==> src/rtl/uart_status_transmitter.sv <==
// UART transmitter: start bit, 8 data bits LSB-first, optional even parity, STOP_BITS stop bits.
// Optional parity bit is enabled by defining TX_PARITY_EN.
module uart_status_transmitter #(
  parameter int unsigned DIV_DEFAULT = 434,
  parameter int unsigned STOP_BITS   = 1
) (
  input  logic       clk,
  input  logic       reset,
  input  logic [2:0] BC,
  input  logic [7:0] DataIn,
  input  logic       Tx_valid,
  output logic       Tx_ready,
  output logic       Tx_out,
  output logic       Tx_busy,
  output logic       Tx_done
);

  localparam int unsigned DIV_MAX = (DIV_DEFAULT > 217) ? DIV_DEFAULT : 217;
  localparam int unsigned CNT_W   = $clog2(DIV_MAX);

  typedef enum logic [2:0] {
    IDLE   = 3'd0,
    START  = 3'd1,
    DATA   = 3'd2,
    PARITY = 3'd3,
    STOP   = 3'd4
  } state_t;

  state_t           state, state_n;
  logic [CNT_W-1:0] cnt, cnt_n;
  logic [CNT_W-1:0] last, last_n;
  logic [CNT_W-1:0] div_sel;
  logic [2:0]       idx, idx_n;
  logic             stop_idx, stop_idx_n;
  logic [7:0]       data, data_n;
  logic             out_n, ready_n, busy_n, done_n;
  logic             wrap;

  // Terminal count (DIV-1) for the selected baud rate
  always_comb begin
    case (BC)
      3'b001:  div_sel = CNT_W'(216);
      3'b010:  div_sel = CNT_W'(108);
      3'b011:  div_sel = CNT_W'(71);
      3'b100:  div_sel = CNT_W'(35);
      default: div_sel = CNT_W'(DIV_DEFAULT - 1);
    endcase
  end

  assign wrap = (cnt == last);

  // Next-state and registered-output logic
  always_comb begin
    state_n    = state;
    cnt_n      = cnt;
    last_n     = last;
    idx_n      = idx;
    stop_idx_n = stop_idx;
    data_n     = data;
    out_n      = Tx_out;
    ready_n    = Tx_ready;
    busy_n     = Tx_busy;
    done_n     = 1'b0;

    if (state != IDLE) begin
      cnt_n = wrap ? '0 : cnt + CNT_W'(1);
    end

    case (state)
      IDLE: begin
        out_n   = 1'b1;
        ready_n = 1'b1;
        busy_n  = 1'b0;
        if (Tx_valid && Tx_ready) begin
          state_n = START;
          cnt_n   = '0;
          last_n  = div_sel;
          data_n  = DataIn;
          out_n   = 1'b0;
          ready_n = 1'b0;
          busy_n  = 1'b1;
        end
      end

      START: begin
        if (wrap) begin
          state_n = DATA;
          idx_n   = 3'd0;
          out_n   = data[0];
        end
      end

      DATA: begin
        if (wrap) begin
          if (idx == 3'd7) begin
`ifdef TX_PARITY_EN
            state_n = PARITY;
            out_n   = ^data;
`else
            state_n    = STOP;
            stop_idx_n = 1'b0;
            out_n      = 1'b1;
`endif
          end else begin
            idx_n = idx + 3'd1;
            out_n = data[idx + 3'd1];
          end
        end
      end

      PARITY: begin
        if (wrap) begin
          state_n    = STOP;
          stop_idx_n = 1'b0;
          out_n      = 1'b1;
        end
      end

      STOP: begin
        if (wrap) begin
          if (stop_idx == 1'(STOP_BITS - 1)) begin
            state_n = IDLE;
            ready_n = 1'b1;
            busy_n  = 1'b0;
            done_n  = 1'b1;
          end else begin
            stop_idx_n = 1'b1;
          end
        end
      end

      default: begin
        state_n = IDLE;
        out_n   = 1'b1;
        ready_n = 1'b1;
        busy_n  = 1'b0;
      end
    endcase
  end

  // State and output registers; reset drops any frame in flight
  always_ff @(posedge clk or posedge reset) begin
    if (reset) begin
      state    <= IDLE;
      cnt      <= '0;
      last     <= '0;
      idx      <= 3'd0;
      stop_idx <= 1'b0;
      data     <= 8'h00;
      Tx_out   <= 1'b1;
      Tx_ready <= 1'b1;
      Tx_busy  <= 1'b0;
      Tx_done  <= 1'b0;
    end else begin
      state    <= state_n;
      cnt      <= cnt_n;
      last     <= last_n;
      idx      <= idx_n;
      stop_idx <= stop_idx_n;
      data     <= data_n;
      Tx_out   <= out_n;
      Tx_ready <= ready_n;
      Tx_busy  <= busy_n;
      Tx_done  <= done_n;
    end
  end

endmodule

==> config.mk <==
export PLATFORM = asap7
export DESIGN_NAME = uart_status_transmitter
export DESIGN_NICKNAME = d
export VERILOG_FILES = /design/src/rtl/uart_status_transmitter.sv
export SDC_FILE = /design/constraint.sdc
export NUM_CORES = 1
export LEC_CHECK = 0
export BUFFER_PORTS_ARGS = -buffer_cell BUFx4_ASAP7_75t_R
export CORE_MARGIN = 1.2
export CORE_UTILIZATION = 33
export CORNER = BC
export CTS_CLUSTER_SIZE = 40
export DETAILED_ROUTE_END_ITERATION = 10
export SLEW_MARGIN = 10
export SYNTH_ARGS = -nofsm -noshare
export SYNTH_HDL_FRONTEND = slang
export SYNTH_SLANG_ARGS = --single-unit
==> constraint.sdc <==
# times in ps, capacitances in fF
create_clock -name clk -period 190 [get_ports clk]
set_input_delay 28.5 -clock clk [delete_from_list [all_inputs] [get_ports clk]]
set_output_delay 28.5 -clock clk [all_outputs]
set_load 2 [all_outputs]
-- After elaboration in Yosys (flattened, before gate mapping)
Index checks and enable logic that the tools add are counted.
- register bits after elaboration: 37
- output and inout port bits: 4
- add/subtract/negate cells: 2
- magnitude comparators: 1
- equality and inequality tests: 18
- mux-type cells: 41
- bitwise logic cells: 2
- reductions and logical operators: 12
- operators by type and width (operator ; count):
    9-bit 2-to-1 mux ; 4
    9-bit one-hot mux with 4 select lines ; 1
    3-bit 2-to-1 mux ; 10
    1-bit 2-to-1 mux ; 19
    2-bit inequality test, second input constant ; 8
    3-bit one-hot mux with 5 select lines ; 1
    3-bit by 2-bit == test with 1-bit output, second input constant ; 4
    9-bit by 1-bit adder with 9-bit output, second input constant ; 1
    3-bit == test, second input constant ; 3
    9-bit == test ; 1
    1-bit one-hot mux with 3 select lines ; 3
    4-bit AND reduction ; 2
    7-bit AND reduction ; 1
    3-bit by 1-bit == test with 1-bit output, second input constant ; 2
    3-bit one-hot mux with 2 select lines ; 1
    3-bit nonzero test ; 2
    1-bit one-hot mux with 5 select lines ; 1
    5-bit AND reduction ; 1
    3-bit by 4-bit less-than comparator with 1-bit output, second input constant ; 1
    3-bit by 1-bit adder with 3-bit output, second input constant ; 1
    1-bit binary-select mux with 3-bit select ; 1
    3-bit zero test ; 1
    3-bit AND reduction ; 1
    3-bit OR reduction ; 1
    4 further kinds ; 5

-- Depth between registers and ports, before layout
Gate-level depths: netlist (run 1).
- word-level depth: 6
- mapped depth: 7

-- Least setup slack after synthesis (run 1)
Ideal clock, no wire load.
- kind: register to register
- from: register state[2]
- to: register cnt[7]
- library setup time: 14.6 ps
- arrival: 208.7 ps
- required time: 175.4 ps
- setup slack: -33.3 ps
- stages on the path, launching flop included: 8
- path buffers: 1
- clock period less this slack: 223.3 ps
- cells stage by stage: DFFASRHQNx1 -> BUFx4f -> AND3x2 -> OR5x1 -> OR3x1 -> OR2x2 -> XOR2x2 -> AND2x2
- word-level cells in the longest chain between the ends: 4
- RTL lines (what ; line ; text):
    start: declaration ; 29 ; state_t state, state_n;
    start signal: assignment ; 155 ; state <= state_n;
    3-bit nonzero test ; 65 ; if (state != IDLE) begin
    9-bit 2-to-1 mux ; 65 ;
    9-bit 2-to-1 mux ; 74 ; if (Tx_valid && Tx_ready) begin
    9-bit 2-to-1 mux (*) ; 69 ; case (state)
    via cnt_n[7] ; 30 ; logic [CNT_W-1:0] cnt, cnt_n;
    end signal: assignment ; 156 ; cnt <= cnt_n;
    end: declaration ; 30 ;
Mark *: on every way through the listed nets, which the timed path passes. The rest lies on a longest branch.
A chain may end at the register's enable or synchronous reset.

-- Final worst setup path (run 1)
- from: register cnt[3]
- to: register idx[1]
- word-level cells in the longest chain between the ends: 3
- RTL lines (what ; line ; text):
    9-bit == test (*) ; 50 ; assign wrap = (cnt == last);
    2-bit inequality test (no source line) ; -- ;
    4-bit AND reduction (no source line) (*) ; -- ;
    end signal: assignment ; 158 ; idx <= idx_n;
    end: declaration ; 33 ; logic [2:0] idx, idx_n;
Mark *: on every way between the ends. The rest lies on a longest branch, timed or not.

==> qor.csv, run 1 <==
stage,metric,value,unit
place,placed_area,34.5,um^2
die,die_area,133,um^2
cells_and_area,layout-drive-gt1-share,37.1,%
sta,period_share,103,%
logic_synthesis,synth_top_area_share,48.2,%
routing,vias,1883,
sta,tightest_slew,77.3,ps
routing,drt_iter0_drc,54,
power_and_ir_drop,pwr-share-clk,14.4,%
logic_synthesis,synthTopCellsByCount,"DFFASRHQNx1, NAND2x1, OA21x2",
routing,drc_errors,0,
logic_synthesis,yosys_warnings,1,
routing,drtAntennaViolNets,0,
cells_and_area,finalInstanceArea,35.3,um^2
logic_synthesis,ys_seq_area_share,48.2,%
routing,wl_m2,223,um
min_path,min_path_type,in -> reg,
die,die_h,11.5,um
setup_path,slowest_stage,DFFASRHQNx1,
setup_path,path_cells,"XOR2x2, OR5x1, OR2x2, OR3x1, OAI21x1, AO22x1",
setup_path,critPathMaxFanout,6,
logic_synthesis,dominantRegCellSynth,DFFASRHQNx1,
sta,layout_min_cycle_time,196,ps
cts,clock_sinks,35,
grt,grtUsageTotal,4.65,%
logic_synthesis,synth.avg_cell_area,0.149,um^2
sta,setup_slack,-5.67,ps
min_path,hold_path_depth,2,
cts,cts_resized,0,
power_and_ir_drop,p_comb_share,43.7,%
grt,overflow,0,
cells_and_area,nets,277,
power_and_ir_drop,ir_drop,6.61,mV
grt,grt_max_degree,25,
setup_path,required,215,ps
logic_synthesis,synth-seq-cells,35,
setup_path,cp_slowest_stage_delay,54,ps
sta,max_slew_margin,75.8,%
cts,cts_tree,built,
routing,route.m4.wl,25,um
cts,root_buffer,BUFx2,
setup_path,cp-start-kind,flop,
sta,fmax,5110,MHz
die,rows,33,
sta,clock_skew,3.55,ps
power_and_ir_drop,seqPwrFrac,42.0,%
place,io_buffers,17,
logic_synthesis,async_flop_share,100,%
setup_path,critical_path_class,reg -> reg,
place,hpwl,372,um
routing,wl_per_cell,1.44,um
sta,rsz0062_at_grt,yes,
sta,slew_violations,0,
power_and_ir_drop,p_sw_share,31.5,%
flow_run,maxCapViolCount,0,
routing,routed_wl,474,um
die,core_area,80.8,um^2
grt,grt_pass1_vias,1799,
power_and_ir_drop,p_int,0.828,mW
logic_synthesis,syn_inst,185,
cells_and_area,area.growth.synth_to_final,28.3,%
setup_path,rr_worst_depth,6,
sta,setup_viol,6,
logic_synthesis,yosysTopAreaCell,DFFASRHQNx1,
die,die_w,11.5,um
power_and_ir_drop,power.leakage,19.7,nW
die,pin_count,18,
place,gp_congestion,0.520,
run_status,status,"complete, but fails checks",
setup_path,end_kind,flop,
logic_synthesis,synth_cell_types,27,
cts,clk_transition_reported_paths,24,ps
run_status,violations,setup timing,
grt,grt_pass1_wl,810,um
logic_synthesis,yosysMostFrequentCell,DFFASRHQNx1,
power_and_ir_drop,switchingPower,0.382,mW
die,start_util,34.1,%
setup_path,cp.arrival,221,ps
cts,cts_buffers,5,
cells_and_area,final_util,43.7,%
cts,insertion_delay,38,ps
power_and_ir_drop,cellPowerDensity,34200,nW/um^2
routing,wl_m3,213,um
logic_synthesis,syn-cell-area,27.5,um^2
cts,htreeDepth,2,
sta,hold_viol_final,0,
cts,clk_path_buf_depth,2,
cells_and_area,fill_cells,410,
cells_and_area,diodes,0,
logic_synthesis,synthTopCellsByArea,"DFFASRHQNx1, OA21x2, NAND2x1",
routing,viasPerCell,5.71,
routing,dr.pass1.iters,2,
-- registers in the layout, summed over array words and instances (netlist names) --
signal / count
cnt: 9
state: 3
Tx_ready: 1
data: 8
Tx_busy: 1
last: 8
idx: 3
Tx_done: 1
Tx_out: 1
-- area by class of cell --
class | instances | area (um^2) | share of cell area [%]
Inverter | 16 | 0.700 | 1.98
Tie cell | 35 | 1.53 | 4.34
Tap cell | 66 | 1.92 | 5.45
Multi-Input combinational cell | 127 | 13.0 | 36.9
Sequential cell | 35 | 13.3 | 37.6
Clock buffer | 8 | 0.744 | 2.11
Timing Repair Buffer | 43 | 4.13 | 11.7
-- critical path: cells and delay by family, from the launching register on --
kind	cells	cell delay, ps
simple gates	3	83
compound gates	2	22
flops	1	54
xor+xnor	1	23
-- per-layer routing --
layer / vias to the layer above / global-route usage (%) / share of wire (%)
M3: 60 / 8.30 / 45
M1: 751 / - / -
M4: 10 / 1.34 / 5.3
M7: - / 0 / 0
M2: 1062 / 11.6 / 47
M6: 0 / 0 / 0
M5: 0 / 1.57 / 2.7
-- cells by family (layout without fill, tap and decap cells) --
logic type,after synthesis,count (layout),synth area share (%)
AOI/OAI and AO/OA,49,49,19.0
xor gates and xnor gates,10,10,5.83
other,1,35,0.159
buffers and inverters,22,67,4.34
and+or+nand+nor,68,68,22.5
DFF,35,35,48.2
-- metrics by stage --
| stage | hold WS (ps) | cells | TNS [ps] | power [mW] | setup slack, ps |
|---|---|---|---|---|---|
| after global placement | 40.1 | 321 | -7.94 | 1.04 | -2.56 |
| after floorplan | 33.0 | 219 | -95.7 | 0.914 | -29.9 |
| after detailed placement | 40.4 | 321 | -6.51 | 1.05 | -2.07 |
| final | 7.32 | 330 | -20.7 | 1.21 | -5.67 |
| after CTS | 6.81 | 330 | -22.1 | 1.22 | -5.69 |
| after global routing | 5.46 | 330 | -67.2 | 1.25 | -10.4 |
-- power by group through the flow --
| stage | logic, mW | registers [mW] | clock network [mW] |
|---|---|---|---|
| after detailed placement | 0.530 | 0.516 | 0 |
| final | 0.528 | 0.508 | 0.174 |
| after global routing | 0.553 | 0.515 | 0.184 |
| after global placement | 0.525 | 0.517 | 0 |
| after floorplan | 0.398 | 0.516 | 0 |
| after CTS | 0.531 | 0.509 | 0.177 |
-- path summary, 6_finish.rpt --
check,startpoint,end,slack [ps]
worst max-delay path,cnt[3],idx[1],-6
worst min-delay path,DataIn[1],data[1],7
worst max register to register,cnt[3],idx[1],-6
worst min register to register,last[3],last[3],40
max in group asynchronous,reset,cnt[3],124
min in group asynchronous,reset,idx[0],8
-- timing repair --
action                     in CTS  in global routing
pin swaps                      10                  4
setup buffers                   1                  0
gates cloned                    0                  0
hold buffers                    0                  0
setup endpoints to repair       8                 15
-- cells in the final DEF (no fill, tap or decap), types with 3 or more instances in the layout --
| cell | instances |
|---|---|
| AO21x1 | 15 |
| AND3x1 | 10 |
| AND4x1 | 3 |
| OAI21x1 | 7 |
| BUFx4 | 17 |
| NAND2x1 | 18 |
| DFFASRHQNx1 | 35 |
| INVx1 | 16 |
| NOR2x1 | 5 |
| BUFx3 | 24 |
| OR2x2 | 6 |
| AO221x1 | 3 |
| XOR2x2 | 8 |
| BUFx2 | 7 |
| OR3x1 | 9 |
| OA21x2 | 17 |
| TIEHIx1 | 35 |
| AND2x2 | 10 |
No activity file was read; power rests on OpenSTA's default activity.
==> run 2: changes to the inputs <==
--- a/config.mk
+++ b/config.mk
@@ -5,6 +5,7 @@
 export SDC_FILE = /design/constraint.sdc
 export NUM_CORES = 1
 export LEC_CHECK = 0
+export ABC_AREA = 1
 export BUFFER_PORTS_ARGS = -buffer_cell BUFx4_ASAP7_75t_R
 export CORE_MARGIN = 1.2
 export CORE_UTILIZATION = 33
==> run 2 against run 1 <==
  * The flow now finishes without violations
  * Synthesized area grew 15%
  * Die area up 12%
  * Worst hold slack worse by 1.7 ps
  * First-iteration DRC count down 63%
  * Utilization is 0.38 points higher
  * Clock power about the same
  * Sequential cell count did not move
  * Wire length is 9.7% higher
  * Fmax up 3.6%
  * Sequential share of layout area fell by 4.8 points
  * Power shrank 66%
  * Non-clock buffer count is 10 higher
  * Largest power group is now sequential cells
==> qor.csv, run 2 <==
stage,metric,value,unit,change
run_status,status,completed,,
die,pin_count,18,,unchanged
logic_synthesis,syn_inst,229,,+24%
routing,drt_iter0_drc,20,,-63%
logic_synthesis,yosys_warnings,1,,unchanged
power_and_ir_drop,cellPowerDensity,10100,nW/um^2,-71%
die,die_h,12.2,um,+5.8%
die,start_util,34.5,%,+0.45 points
logic_synthesis,synthTopCellsByCount,"DFFASRHQNx1, INVx1, NOR2x1",,
logic_synthesis,dominantRegCellSynth,DFFASRHQNx1,,
place,dp_slack,3.24,ps,+5.31 ps
routing,dr.pass1.iters,3,,+1
routing,wl_m2,207,um,-7.2%
cts,root_buffer,BUFx2,,
cts,clk_transition_reported_paths,24,ps,about the same
logic_synthesis,syn-cell-area,31.7,um^2,+15%
die,die_w,12.2,um,+5.8%
routing,drc_errors,0,,unchanged
cells_and_area,diodes,0,,unchanged
die,die_area,149,um^2,+12%
power_and_ir_drop,power.leakage,26.0,nW,+32%
logic_synthesis,synth-seq-cells,35,,unchanged
logic_synthesis,synth_top_area_share,41.9,%,-6.3 points
grt,grt_pass1_wl,869,um,+7.3%
sta,setup_slack,1.10,ps,+6.77 ps
cells_and_area,fill_cells,480,,+17%
cells_and_area,nets,331,,+19%
sta,slew_violations,0,,unchanged
cts,clk_path_buf_depth,2,,unchanged
sta,tightest_slew,45.7,ps,-31.6 ps
setup_path,cp.arrival,214,ps,-7 ps
sta,clock_skew,3.44,ps,-0.106 ps
grt,grt_pass1_vias,2004,,+11%
sta,period_share,99.4,%,-3.6 points
routing,routed_wl,520,um,+9.7%
cts,htreeDepth,2,,unchanged
cts,insertion_delay,38,ps,about the same
sta,hold_viol_final,0,,unchanged
routing,route.m4.wl,27,um,+8.0%
place,io_buffers,17,,unchanged
die,rows,35,,+6.1%
sta,setup_viol,0,,-6
cells_and_area,largest_reg_flops,9,,unchanged
setup_path,end_kind,flop,,
die,core_area,91.9,um^2,+14%
cts,cts_tree,built,,
cts,clock_sinks,35,,unchanged
min_path,min_path_type,in -> reg,,
grt,overflow,0,,unchanged
setup_path,cp-start-kind,flop,,
routing,vias,2027,,+7.6%
setup_path,critical_path_class,reg -> reg,,
routing,wl_per_cell,1.34,um,-6.7%
place,hpwl,422,um,+13%
setup_path,required,215,ps,about the same
cells_and_area,layout_top_registers,"cnt (9), data (8), last (8)",,
power_and_ir_drop,ir_drop,3.71,mV,-44%
routing,viasPerCell,5.22,,-8.4%
sta,fmax,5290,MHz,+3.6%
place,gp_congestion,0.552,,+6.1%
logic_synthesis,ys_seq_area_share,41.9,%,-6.3 points
cells_and_area,final_cell_mix,"DFFASRHQNx1, TIEHIx1, INVx1, BUFx3, NOR2x1",,
cells_and_area,top_register,cnt,,
logic_synthesis,async_flop_share,100,%,unchanged
flow_run,maxCapViolCount,0,,unchanged
logic_synthesis,synth.avg_cell_area,0.138,um^2,-7.0%
cts,cts_hold_repair.buffers,0,,unchanged
logic_synthesis,yosysTopAreaCell,DFFASRHQNx1,,
logic_synthesis,synth_cell_types,33,,+22%
setup_path,critPathMaxFanout,8,,+2
routing,dr.max_layer_used,M5,,
sta,layout_min_cycle_time,189,ps,-6.77 ps
cells_and_area,layout-drive-gt1-share,31.8,%,-5.4 points
grt,grtUsageTotal,4.44,%,-0.20 points
cts,cts_buffers,5,,unchanged
sta,fin_tns_setup,0,ps,+20.7 ps
cells_and_area,area.growth.synth_to_final,27.7,%,
sta,max_slew_margin,85.7,%,+9.9 points
routing,drtAntennaViolNets,0,,unchanged
routing,wl_m3,264,um,+24%
logic_synthesis,synthTopCellsByArea,"DFFASRHQNx1, NOR2x1, NAND2x1",,
sta,rsz0062_at_grt,yes,,
grt,grt_max_degree,22,,-12%
[run 2: layout make-up]
class | count | area, um^2 | area share (%)
clock buffer | 8 | 0.744 | 1.84
inverter | 42 | 2.01 | 4.97
multi-input combinational | 145 | 15.8 | 39.0
sequential | 35 | 13.3 | 32.8
tap | 70 | 2.04 | 5.04
tie | 35 | 1.53 | 3.78
timing repair buffer | 53 | 5.09 | 12.6
[run 2: power breakdown]
group	internal (mW)	switching, mW
sequential	0.201	0
clock	0.0842	0.0920
combinational	0.0117	0.0177
total	0.297	0.110
[run 2: worst paths after layout]
| check | slack (ps) | endpoint | startpoint | depth (start not counted) |
|---|---|---|---|---|
| worst min-delay path | 6 | data[7] | DataIn[7] | 2 |
| worst max register to register | 1 | cnt[1] | cnt[4] | 8 |
| worst min register to register | 38 | Tx_busy | Tx_busy | 1 |
| max in group asynchronous | 150 | Tx_ready | reset | 3 |
| worst max-delay path | 1 | cnt[1] | cnt[4] | 8 |
| min in group asynchronous | 9 | data[1] | reset | 3 |
[run 2: per-stage QoR]
step / util (%) / std cells / hold slack (ps) / total power [mW] / area [um^2]
final: 44.1 / 388 / 5.63 / 0.407 / 40.5
after global placement: 42.2 / 370 / 38.3 / 0.238 / 38.8
after detailed placement: 42.2 / 370 / 38.7 / 0.238 / 38.8
after floorplan: - / 263 / 31.4 / 0.223 / 33.2
after global routing: 44.1 / 388 / 3.19 / 0.419 / 40.5
after CTS: 43.5 / 383 / 5.01 / 0.410 / 39.9
[run 2: critical path, cell delays in order, from the launching register on]
cell	delay [ps]
DFFASRHQNx1	62
INVx3	13
NOR2x1	11
OAI21x1	10
NOR2x1	13
NAND2x2	15
NAND2x2	10
NAND2x2	16
AND3x2	23
[run 2: kinds of logic after synthesis]
family                 count (synthesis)  share of synthesized area [%]
flip-flops                            35                           41.9
buffers and inverters                 48                           8.19
AND/OR/NAND/NOR                       89                           28.6
XOR/XNOR                               9                           4.74
other                                  1                          0.138
AO/OA/AOI/OAI                         47                           16.5
[run 2: per-layer routing]
layer  up-vias  GRT usage (%)
M1         842              -
M3          66           8.93
M6           0              0
M5           0           1.51
M7           -              0
M2        1102           9.88
M4          17           1.36
[run 2: what timing repair did]
action                     in CTS  in global routing
pin swaps                       9                 18
gates resized for setup         0                  2
setup endpoints to repair       1                 15
setup buffers                   5                  5
==> run 3: changes to the inputs <==
--- a/config.mk
+++ b/config.mk
@@ -12,6 +12,7 @@
 export CORNER = BC
 export CTS_CLUSTER_SIZE = 40
 export DETAILED_ROUTE_END_ITERATION = 10
+export SETUP_SLACK_MARGIN = 10.0
 export SLEW_MARGIN = 10
 export SYNTH_ARGS = -nofsm -noshare
 export SYNTH_HDL_FRONTEND = slang
==> run 3 against run 2 <==
  * Utilization grew 0.46 points
  * Global-route usage increased by 0.085 points
  * Critical path type unchanged
  * Critical endpoint is now Tx_out
  * Count of clock-buffer cells in the layout unchanged
  * Critical path depth grew 1
  * First-iteration DRC count rose by 5.0%
==> qor.csv, run 3 (same netlist as run 2, synthesis figures left out) <==
stage,metric,value,unit,change
power_and_ir_drop,cellPowerDensity,10100,nW/um^2,+0.35%
setup_path,critPathMaxFanout,4,,-4
setup_path,crit_top_cell,NOR2x1,,
cells_and_area,diodes,0,,unchanged
power_and_ir_drop,p_sw_share,26.7,%,-0.27 points
grt,grt_pass1_vias,2018,,+0.70%
grt,grtUsageTotal,4.53,%,+0.085 points
sta,setup_viol,0,,unchanged
cells_and_area,area.growth.synth_to_final,29.0,%,
sta,period_share,98.4,%,-1.0 points
setup_path,slowest_stage,DFFASRHQNx1,,
min_path,min_path_type,in -> reg,,
power_and_ir_drop,switchingPower,0.110,mW,+0.37%
routing,wl_per_cell,1.32,um,-1.1%
cells_and_area,layout-drive-gt1-share,32.7,%,+0.95 points
cts,clock_sinks,35,,unchanged
routing,drt_iter0_drc,21,,+5.0%
cells_and_area,final_util,44.5,%,+0.46 points
setup_path,required,217,ps,+2 ps
grt,overflow,0,,unchanged
flow_run,maxCapViolCount,0,,unchanged
place,gp_congestion,0.560,,+1.4%
die,die_area,149,um^2,unchanged
die,core_area,91.9,um^2,unchanged
routing,drtAntennaViolNets,0,,unchanged
cells_and_area,multi_input_area,15.8,um^2,+0.37%
cells_and_area,nets,334,,+0.91%
die,die_w,12.2,um,unchanged
power_and_ir_drop,seqPwrFrac,48.8,%,-0.7 points
setup_path,cp_slowest_stage_delay,55,ps,-6 ps
sta,slew_violations,0,,unchanged
power_and_ir_drop,power.leakage,26.7,nW,+2.7%
cts,cts_buffers,5,,unchanged
setup_path,cp-startpoint,cnt[7],,
sta,fmax,5350,MHz,+1.1%
sta,layout_min_cycle_time,187,ps,-1.96 ps
cells_and_area,largest_reg_flops,9,,unchanged
cts,clk_transition_reported_paths,25,ps,+2 ps
cts,cts_hold_repair.buffers,0,,unchanged
setup_path,critical_path_class,reg -> reg,,
die,pin_count,18,,unchanged
place,io_buffers,17,,unchanged
cts,clk_path_buf_depth,2,,unchanged
routing,routed_wl,518,um,-0.38%
place,placed_area,38.4,um^2,-0.90%
sta,hold_viol_final,0,,unchanged
power_and_ir_drop,ir_drop,3.46,mV,-7.0%
sta,rsz0062_at_grt,yes,,
die,rows,35,,unchanged
power_and_ir_drop,pwr-share-clk,44.1,%,+0.8 points
cells_and_area,layout_top_registers,"cnt (9), data (8), last (8)",,
run_status,status,completed,,
setup_path,cp.arrival,214,ps,about the same
routing,drc_errors,0,,unchanged
die,start_util,34.5,%,unchanged
cts,root_buffer,BUFx2,,
sta,clock_skew,3.56,ps,+0.123 ps
setup_path,path_cells,"BUFx3, NOR2x1, NAND2x1, AOI21x1, NAND2x1, NOR2x1, NOR2x1, OA21x2, NOR2x1",,
power_and_ir_drop,p_int,0.303,mW,+1.8%
routing,viasPerCell,5.24,,+0.26%
power_and_ir_drop,p_comb_share,7.1,%,about the same
setup_path,end_kind,flop,,
setup_path,cp-start-kind,flop,,
setup_path,crit-reg2reg-launch,cnt[7],,
cells_and_area,finalInstanceArea,40.9,um^2,+1.0%
min_path,min-delay-start,DataIn[0],,
grt,grt_pass1_wl,882,um,+1.5%
cts,htreeDepth,2,,unchanged
sta,tightest_slew,80.6,ps,+34.9 ps
cts,insertion_delay,38,ps,about the same
cells_and_area,seqCellArea,13.3,um^2,unchanged
cells_and_area,top_register,cnt,,
min_path,hold_path_depth,2,,unchanged
sta,max_slew_margin,74.8,%,-11 points
place,hpwl,413,um,-2.2%
cells_and_area,final_cell_mix,"DFFASRHQNx1, TIEHIx1, INVx1, BUFx3, NOR2x1",,
grt,grt_max_degree,17,,-23%
setup_path,rr_worst_depth,9,,+1
die,die_h,12.2,um,unchanged
cells_and_area,fill_cells,486,,+1.3%
routing,vias,2048,,+1.0%
routing,dr.pass1.iters,4,,+1
cts,cts_tree,built,,
[run 3: cell count changes in the layout (fill, tap and decap cells not counted), sizes merged]
cell	previous run	this run
BUF	61	64
[run 3: power groups by stage]
| stage | clock network [mW] | registers (mW) | logic (mW) |
|---|---|---|---|
| after floorplan | 0 | 0.209 | 0.0147 |
| after global placement | 0 | 0.208 | 0.0294 |
| after detailed placement | 0 | 0.208 | 0.0295 |
| after CTS | 0.186 | 0.201 | 0.0295 |
| after global routing | 0.195 | 0.202 | 0.0315 |
| final | 0.182 | 0.201 | 0.0295 |
[run 3: final cells by class]
type                       count  share of cell area [%]
tie                           35                    3.74
clock buffer                   8                    1.93
tap                           70                    4.99
inverter                      42                    4.92
timing repair buffer          56                    13.2
sequential                    35                    32.4
multi-input combinational    145                    38.8
[run 3: path summary, 6_finish.rpt]
| kind | endpoint | slack, ps |
|---|---|---|
| worst min register to register | Tx_busy | 39 |
| worst min-delay path | data[0] | 5 |
| worst max-delay path | Tx_out | 3 |
| worst max register to register | Tx_out | 3 |
| max in group asynchronous | cnt[3] | 125 |
| min in group asynchronous | data[3] | 9 |
[run 3: through the flow]
| step | power, mW | instances | setup TNS, ps | setup slack, ps | hold WS (ps) |
|---|---|---|---|---|---|
| after floorplan | 0.223 | 263 | 0 | 6.15 | 31.4 |
| after global placement | 0.238 | 366 | 0 | 0.767 | 38.8 |
| after detailed placement | 0.238 | 366 | -3.93 | -1.27 | 39.4 |
| after CTS | 0.417 | 388 | 0 | 0.801 | 4.58 |
| after global routing | 0.428 | 391 | -28.9 | -4.59 | 2.98 |
| final | 0.413 | 391 | 0 | 3.06 | 4.98 |
[run 3: metal layers]
layer  up-vias  routed length [um]  part of all wire [%]  global-route usage, %
M6           0                   0                     0                      0
M3          55                 271                    52                   9.72
M4          14                  27                   5.2                   1.46
M2        1130                 206                    40                   9.43
M5           0                  14                   2.7                   1.34
M7           -                   0                     0                      0
M1         849                   -                     -                      -
[run 3: critical path, delay by kind of cell (launching register included)]
family                 cells  cell delay, ps
flip-flops                 1              55
buffers and inverters      1              21
AND/OR/NAND/NOR            6              68
AO/OA/AOI/OAI              2              30
[run 3: repair_timing]
item                                    CTS  global route
endpoints found under the setup margin   17            21
setup buffers                            14             3
resized for setup                         1             1
gates cloned                              0             0
pin swaps                                22             9
